<file path="src/rtl/byte_serializer_pkg.sv">
// Shared types and constants for the byte serializer: frame FSM states and
// frame geometry.
package byte_serializer_pkg;

  typedef enum logic [1:0] {
    IDLE  = 2'd0,
    START = 2'd1,
    DATA  = 2'd2,
    STOP  = 2'd3
  } state_t;

  localparam int unsigned FRAME_BITS = 10;
  localparam int unsigned DATA_BITS  = 8;
  localparam int unsigned IDX_W      = 3;

endpackage

</file>
<file path="src/rtl/bit_timer.sv">
// Bit-period counter: while run is high, it counts 0..CLKS_PER_BIT-1 and
// raises bit_done_c during the last cycle of every period.
module bit_timer #(
  parameter int unsigned CLKS_PER_BIT = 4
) (
  input  logic clk,
  input  logic reset,
  input  logic run,
  output logic bit_done_c
);

  localparam int unsigned CNT_W = (CLKS_PER_BIT > 1) ? $clog2(CLKS_PER_BIT) : 1;
  localparam logic [CNT_W-1:0] LAST = CNT_W'(CLKS_PER_BIT - 1);

  logic [CNT_W-1:0] cnt;

  // Held at zero while idle so that every frame starts on a fresh period.
  always_ff @(posedge clk) begin
    if (reset || !run) begin
      cnt <= '0;
    end else if (cnt == LAST) begin
      cnt <= '0;
    end else begin
      cnt <= cnt + CNT_W'(1);
    end
  end

  assign bit_done_c = run && (cnt == LAST);

endmodule

</file>
<file path="src/rtl/byte_serializer.sv">
// Byte-to-serial transmitter: accepts one byte in IDLE and sends a frame
// made of a start bit (0), eight data bits sent LSB first, and a stop bit (1).
module byte_serializer
  import byte_serializer_pkg::*;
#(
  parameter int unsigned CLKS_PER_BIT = 4,
  parameter logic [7:0]  RESET_VALUE  = 8'h00
) (
  input  logic       clk,
  input  logic       reset,
  input  logic [7:0] d,
  input  logic       valid,
  output logic       ready,
  output logic [7:0] q,
  output logic       tx,
  output logic       busy
);

  state_t           state;
  state_t           state_nxt;
  logic [IDX_W-1:0] idx;
  logic [IDX_W-1:0] idx_nxt;
  logic [7:0]       q_nxt;
  logic             tx_nxt;
  logic             bit_done_c;
  logic             accept_c;

  assign accept_c = valid && (state == IDLE);

  bit_timer #(
    .CLKS_PER_BIT(CLKS_PER_BIT)
  ) u_timer (
    .clk       (clk),
    .reset     (reset),
    .run       (state != IDLE),
    .bit_done_c(bit_done_c)
  );

  // State and datapath registers; ready/busy are registered from the next state.
  always_ff @(posedge clk) begin
    if (reset) begin
      state <= IDLE;
      q     <= RESET_VALUE;
      tx    <= 1'b1;
      idx   <= '0;
      ready <= 1'b1;
      busy  <= 1'b0;
    end else begin
      state <= state_nxt;
      q     <= q_nxt;
      tx    <= tx_nxt;
      idx   <= idx_nxt;
      ready <= (state_nxt == IDLE);
      busy  <= (state_nxt != IDLE);
    end
  end

  // Frame sequencing.
  always_comb begin
    state_nxt = state;
    case (state)
      IDLE:    if (accept_c) state_nxt = START;
      START:   if (bit_done_c) state_nxt = DATA;
      DATA:    if (bit_done_c && (idx == IDX_W'(DATA_BITS - 1))) state_nxt = STOP;
      STOP:    if (bit_done_c) state_nxt = IDLE;
      default: state_nxt = IDLE;
    endcase
  end

  // Next line level, bit index and holding register.
  always_comb begin
    q_nxt   = q;
    tx_nxt  = tx;
    idx_nxt = idx;
    case (state)
      IDLE: begin
        tx_nxt  = 1'b1;
        idx_nxt = '0;
        if (accept_c) begin
          q_nxt  = d;
          tx_nxt = 1'b0;
        end
      end
      START: begin
        if (bit_done_c) begin
          tx_nxt  = q[0];
          idx_nxt = '0;
        end
      end
      DATA: begin
        if (bit_done_c) begin
          idx_nxt = idx + IDX_W'(1);
          tx_nxt  = (idx == IDX_W'(DATA_BITS - 1)) ? 1'b1 : q[idx_nxt];
        end
      end
      default: tx_nxt = 1'b1;
    endcase
  end

endmodule

</file>
<file path="config.mk">
export PLATFORM = asap7
export DESIGN_NAME = byte_serializer
export DESIGN_NICKNAME = d
export VERILOG_FILES = /design/src/rtl/byte_serializer_pkg.sv /design/src/rtl/bit_timer.sv /design/src/rtl/byte_serializer.sv
export SDC_FILE = /design/constraint.sdc
export NUM_CORES = 1
export LEC_CHECK = 0
export BUFFER_PORTS_ARGS = -buffer_cell BUFx2_ASAP7_75t_R
export CAP_MARGIN = 20
export CORE_MARGIN = 1
export CORE_UTILIZATION = 55
export CORNER = WC
export DETAILED_ROUTE_END_ITERATION = 8
export GPL_ROUTABILITY_DRIVEN = 0
export GPL_TIMING_DRIVEN = 0
export PLACE_DENSITY = 0.85
export REMOVE_ABC_BUFFERS = 1
export SLEW_MARGIN = 15
export SYNTH_ARGS = -nofsm -noshare
export SYNTH_HDL_FRONTEND = slang
export SYNTH_SLANG_ARGS = --single-unit
</file>
<file path="constraint.sdc">
# times in ps, capacitances in fF
create_clock -name clk -period 870 [get_ports clk]
set_input_delay 87 -clock clk [delete_from_list [all_inputs] [get_ports clk]]
set_output_delay 87 -clock clk [all_outputs]
set_load 2 [all_outputs]
</file>
==> flow_metrics.py, run 1 <==
metrics = {
    "detailed_routing": {
        "ant_nets": 0,
        "drcViolationCount": 0,
        "viasPerCell": 5.85,
        "via_count": 930,
        "routed_wl_um": 218,
        "dr.pass1.iters": 2,
        "drt_iter0_markers": 19,
        "wire_per_inst_um": 1.37,
    },
    "global_routing": {
        "grt_pass1_wl_um": 387,
        "grt_max_degree": 18,
        "grtUsageTotal_pct": 5.92,
        "grt_overflow": 0,
        "grt_pass1_vias": 954,
    },
    "layout": {
        "seqCellArea_um2": 5.25,
        "diodes": 0,
        "multi_input_area_um2": 6.98,
        "finalCoreUtilization_pct": 64.6,
        "fillCellCount": 132,
        "drive_gt1_share_pct": 43.9,
        "stdcell_area_um2": 15.9,
        "final_nets": 136,
        "syn2layout_area_growth_pct": 9.08,
    },
    "critical_path": {
        "path_depth": 4,
        "ff2ff_setup_slack_ps": 479,
        "crit_family": "flip-flops",
        "cp.required_ps": 920,
        "criticalPathCategory": "register to register",
        "cp-start-kind": "register",
        "crit_start": "state[0]",
        "ff2ff_path_depth": 4,
        "slowest_stage": "DFFHQNx1",
        "path_max_fanout": 17,
        "crit-reg2reg-launch": "state[0]",
        "max_stage_delay_ps": 147,
        "timing.rr.end": "ready",
        "critPathCaptureType": "register",
        "crit_buf_inv": 0,
        "cp_cell_sequence": "NAND3x2, OA21x2, AO21x2, AND2x4",
        "cp.arrival_ps": 442,
    },
    "sta": {
        "slew_headroom_pct": 48.0,
        "setup_viol": 0,
        "clock_skew_ps": 6.20,
        "hold_violations": 0,
        "worst_pin_slew_ps": 166,
        "tns_ps": 0,
        "timing.fmax_mhz": 2550,
        "fin_crit_ps": 391,
        "rsz0062_at_grt": "false",
        "slew_viol_final": 0,
        "fin_crit_sh_pct": 45.0,
    },
    "yosys": {
        "syn_inst": 115,
        "synth_area_leaders": "DFFHQNx1 (36%), OA211x2 (8.8%), NAND2x1 (6.0%), INVx1 (5.4%), BUFx2 (4.5%)",
        "ys_ff_latch": 18,
        "synth_flop_cell": "DFFHQNx1",
        "ys_seq_area_share_pct": 35.9,
        "synth_warnings": 1,
        "synth_area_um2": 14.6,
        "synth_cell_types": 32,
        "ys_async_sr_fraction_pct": 0,
        "syn_avg_cell_area_um2": 0.127,
        "synth_commonest_cells": "DFFHQNx1 (18), INVx1 (18), OA211x2 (11), NAND2x1 (10), BUFx2 (9)",
        "yosysTopAreaCell": "DFFHQNx1",
        "synth_top_cell_area_share_pct": 35.9,
    },
    "min_path": {
        "min_delay_path_depth": 2,
        "min_delay_worst_endpoint": "idx[1]",
        "hold_class": "input pin to register",
        "worstHoldStart": "reset",
    },
    "clock_network": {
        "hold_buffers": 0,
        "h-tree-depth": 1,
        "clk_pin_slew_ps": 43,
        "cts_made_buffers": 3,
        "clock-sinks": 18,
        "clkLatencyLatePin_ps": 65,
        "clockBufferDepth": 2,
        "cts_tree": "built",
        "cts_resized": 0,
        "root_buffer": "BUFx2",
        "post-cts-setup-buffer-count": 0,
    },
    "floorplan": {
        "fp.dieW_um": 7.15,
        "rows": 18,
        "initial_core_util_pct": 59.2,
        "io-pin-count": 22,
        "die_y_um": 7.15,
        "core-area_um2": 24.7,
        "die_area_um2": 51.2,
    },
    "pwr": {
        "powerDensity_mw_per_mm2": 2390,
        "p_leak_nw": 179,
        "ir_worst_vdd_v": 0.00133,
    },
    "placement": {
        "hpwl_um": 171,
        "port_buffers": 21,
        "placed_area_um2": 15.7,
    },
    "flow_run": {
        "timing.max_cap.violations": 0,
    },
    "run_status": {
        "status": "finished clean",
    },
}
-- per-stage QoR --
stage	instances	power, mW	setup WS [ps]	hold WS, ps
after floorplan	99	0.0283	506	78.3
after global placement	156	0.0306	482	121
after detailed placement	156	0.0308	473	121
after CTS	159	0.0384	474	44.6
after global routing	159	0.0395	464	41.9
final	159	0.0381	479	46.0
-- sequential cells by signal (all words and copies together) (netlist names) --
name	cells
state	2
u_timer.cnt	2
tx	1
idx	3
ready	1
busy	1
q	8
-- where the power goes --
group          total, mW  internal (mW)  switching, mW
Sequential        0.0221         0.0208        0.00126
Clock            0.00822        0.00279        0.00542
Combinational    0.00784        0.00427        0.00345
-- kinds of logic after synthesis --
| logic type | after synthesis | synth area share [%] |
|---|---|---|
| buffers and inverters | 36 | 16.3 |
| XOR/XNOR | 2 | 2.20 |
| flip-flops | 18 | 35.9 |
| adder cells (fa/ha/maj) | 1 | 0.898 |
| AND/OR/NAND/NOR | 27 | 19.2 |
| AO/OA/AOI/OAI | 31 | 25.5 |
-- how the worst max path moves through the flow --
stage,to,slack [ps]
floorplan,ready,506
global placement,ready,482
detailed placement,ready,473
CTS,ready,474
global route,ready,464
finish,ready,479
-- layout make-up --
| class | instances | area share, % |
|---|---|---|
| clock buffers | 3 | 1.37 |
| inverters | 20 | 5.67 |
| multi-input cells | 61 | 43.8 |
| flip-flops and latches | 18 | 32.9 |
| well taps | 36 | 6.59 |
| repair buffers | 21 | 9.61 |
-- placed cells by master, fill, tap and decap left out --
cell type  Yosys  routed
DFFHQNx1      18      18
XOR2x2         2       2
OA211x2       11      11
AOI21x1        2       2
AO221x1        1       1
NAND2x1       10      10
AND2x2         3       3
NOR2x1         2       2
AO21x2         2       2
OR2x4          1       1
NAND3x2        1       1
AO211x2        1       1
NAND2x2        1       1
AO32x1         1       1
INVx2          2       2
BUFx2          9      24
AND4x1         2       2
AND4x2         1       1
AO22x1         1       1
OA21x2         2       2
AOI221x1       1       1
INVx1         18      18
OAI21x1        2       2
AO21x1         6       6
AND2x4         1       1
MAJx2          1       1
OA31x2         1       1
OR3x1          3       3
OR4x1          2       2
-- routing by layer --
metal	wire length (um)	GRT usage, %	up-vias
M7	0	0	-
M6	0	0	0
M5	9	2.54	0
M4	17	2.23	11
M3	103	11.7	42
M2	88	12.5	487
M1	-	-	390
Note: power is estimated with default switching activity, not from simulation.
==> inputs of run 2 (changes only) <==
--- a/config.mk
+++ b/config.mk
@@ -8,12 +8,12 @@
 export BUFFER_PORTS_ARGS = -buffer_cell BUFx2_ASAP7_75t_R
 export CAP_MARGIN = 20
 export CORE_MARGIN = 1
-export CORE_UTILIZATION = 55
+export CORE_UTILIZATION = 49
 export CORNER = WC
 export DETAILED_ROUTE_END_ITERATION = 8
 export GPL_ROUTABILITY_DRIVEN = 0
 export GPL_TIMING_DRIVEN = 0
-export PLACE_DENSITY = 0.85
+export PLACE_DENSITY = 0.81
 export REMOVE_ABC_BUFFERS = 1
 export SLEW_MARGIN = 15
 export SYNTH_ARGS = -nofsm -noshare
==> constraint.sdc (replaced) <==
# times in ps, capacitances in fF
create_clock -name clk -period 350 [get_ports clk]
set_input_delay 35 -clock clk [delete_from_list [all_inputs] [get_ports clk]]
set_output_delay 35 -clock clk [all_outputs]
set_load 2 [all_outputs]
==> run 2 against run 1 <==
Against the previous run:
- clock power rose by 150%
- register-to-register slack got worse by 460 ps
- final cell count rose by 2.5%
- non-clock buffer count rose by 2
- sequential share of layout area fell by 0.32 points
- die area rose by 8.8%
==> flow_metrics.py, run 2 (same netlist as run 1, synthesis figures left out) <==
metrics = {
    "placement": {
        "hpwl_um": 167,
        "dp.cells": 158,
        "port_buffers": 21,
        "placed_area_um2": 15.8,
        "dp_slack_ps": -41.0,
    },
    "sta": {
        "hold-worst-slack_ps": 13.2,
        "clock_skew_ps": 5.75,
        "worst_pin_slew_ps": 101,
        "tns_ps": 0,
        "slew_viol_final": 0,
        "rsz0062_at_grt": "false",
        "fin_crit_sh_pct": 96.1,
        "finalWorstSetupSlack_ps": 13.7,
        "timing.fmax_mhz": 2970,
        "slew_headroom_pct": 68.6,
        "hold_violations": 0,
        "fin_crit_ps": 336,
        "setup_viol": 0,
    },
    "layout": {
        "reg_top3": "q (8), idx (3)",
        "stdcell_area_um2": 16.2,
        "regMostFlops": "q",
        "syn2layout_area_growth_pct": 10.8,
        "layout_common_cells": "BUFx2 (25), INVx1 (18), DFFHQNx1 (16)",
        "stdcell_count": 163,
        "final_nets": 138,
        "drive_gt1_share_pct": 46.4,
        "finalCoreUtilization_pct": 58.4,
        "largest_register_ffs": 8,
        "diodes": 0,
        "final_common_cell": "BUFx2",
    },
    "floorplan": {
        "rows": 19,
        "fp.dieW_um": 7.46,
        "core-area_um2": 27.7,
        "die_area_um2": 55.7,
        "initial_core_util_pct": 52.7,
        "die_y_um": 7.46,
        "io-pin-count": 22,
    },
    "clock_network": {
        "cts_tree": "built",
        "clk_pin_slew_ps": 45,
        "clockBufferDepth": 2,
        "clock-sinks": 18,
        "clkLatencyLatePin_ps": 64,
        "h-tree-depth": 1,
        "cts_made_buffers": 3,
        "root_buffer": "BUFx2",
    },
    "global_routing": {
        "grt_max_degree": 17,
        "grt_pass1_wl_um": 381,
        "grt_overflow": 0,
        "grt_pass1_vias": 929,
        "grtUsageTotal_pct": 5.02,
    },
    "critical_path": {
        "path_max_fanout": 8,
        "cp-start-kind": "register",
        "criticalPathCategory": "register to register",
        "cp.arrival_ps": 384,
        "critPathCaptureType": "register",
        "ff2ff_path_depth": 4,
        "cp.required_ps": 398,
    },
    "detailed_routing": {
        "dr_wl_m4_um": 17,
        "ant_nets": 0,
        "wl_m3_um": 96,
        "routed_wl_um": 209,
        "dr.pass1.iters": 3,
        "drcViolationCount": 0,
        "via_count": 931,
        "m2Wirelength_um": 87,
        "wire_per_inst_um": 1.28,
        "drt_iter0_markers": 21,
        "viasPerCell": 5.71,
    },
    "run_status": {
        "status": "finished clean",
    },
    "min_path": {
        "hold_class": "input pin to register",
        "min_delay_path_depth": 2,
    },
    "flow_run": {
        "timing.max_cap.violations": 0,
    },
    "pwr": {
        "p_leak_nw": 182,
        "ir_worst_vdd_v": 0.00302,
        "powerDensity_mw_per_mm2": 5850,
        "power.total_mw": 0.0947,
    },
}
## run 2: cell types whose count changed in the layout (fill, tap and decap cells not counted)
cell / delta
BUFx3: +1
DFFHQNx2: +2
DFFHQNx1: -2
BUFx2: +1
## run 2: area by class of cell
class / instances / area [um^2]
timing repair buffer: 23 / 1.69
multi-input combinational: 61 / 6.98
sequential: 18 / 5.28
inverter: 20 / 0.904
clock buffer: 3 / 0.219
tap: 38 / 1.11
fill: 152 / 11.5
## run 2: critical path: stages (launching register included)
cell and delay [ps]:
DFFHQNx1 122, OR3x1 68, OR4x1 62, AO21x2 51
NAND2x2 18
## run 2: timing repair
item                       4_1_cts  5_1_grt
hold buffers                     1        0
pin swaps                        1        0
setup endpoints to repair        3        1
hold endpoints to repair         2        0
gates resized for setup          1        1
setup buffers                    1        0
## run 2: worst paths after layout
path	from	endpoint	slack (ps)
worst max-delay path	idx[1]	busy	14
worst min register to register	q[6]	q[6]	124
worst max register to register	idx[1]	busy	14
worst min-delay path	d[6]	q[6]	13
## run 2: power by group
part,switching (mW),internal (mW)
Sequential,0.00311,0.0517
Clock,0.0133,0.00694
Combinational,0.00859,0.0109
Total,0.0250,0.0695
## run 2: per-layer routing
metal | vias to the layer above | GRT usage [%] | share of wire (%)
M6 | 0 | 0 | 0
M4 | 8 | 2.54 | 8.1
M7 | - | 0 | 0
M2 | 495 | 11.5 | 42
M3 | 34 | 8.96 | 46
M5 | 0 | 1.70 | 2.9
M1 | 394 | - | -
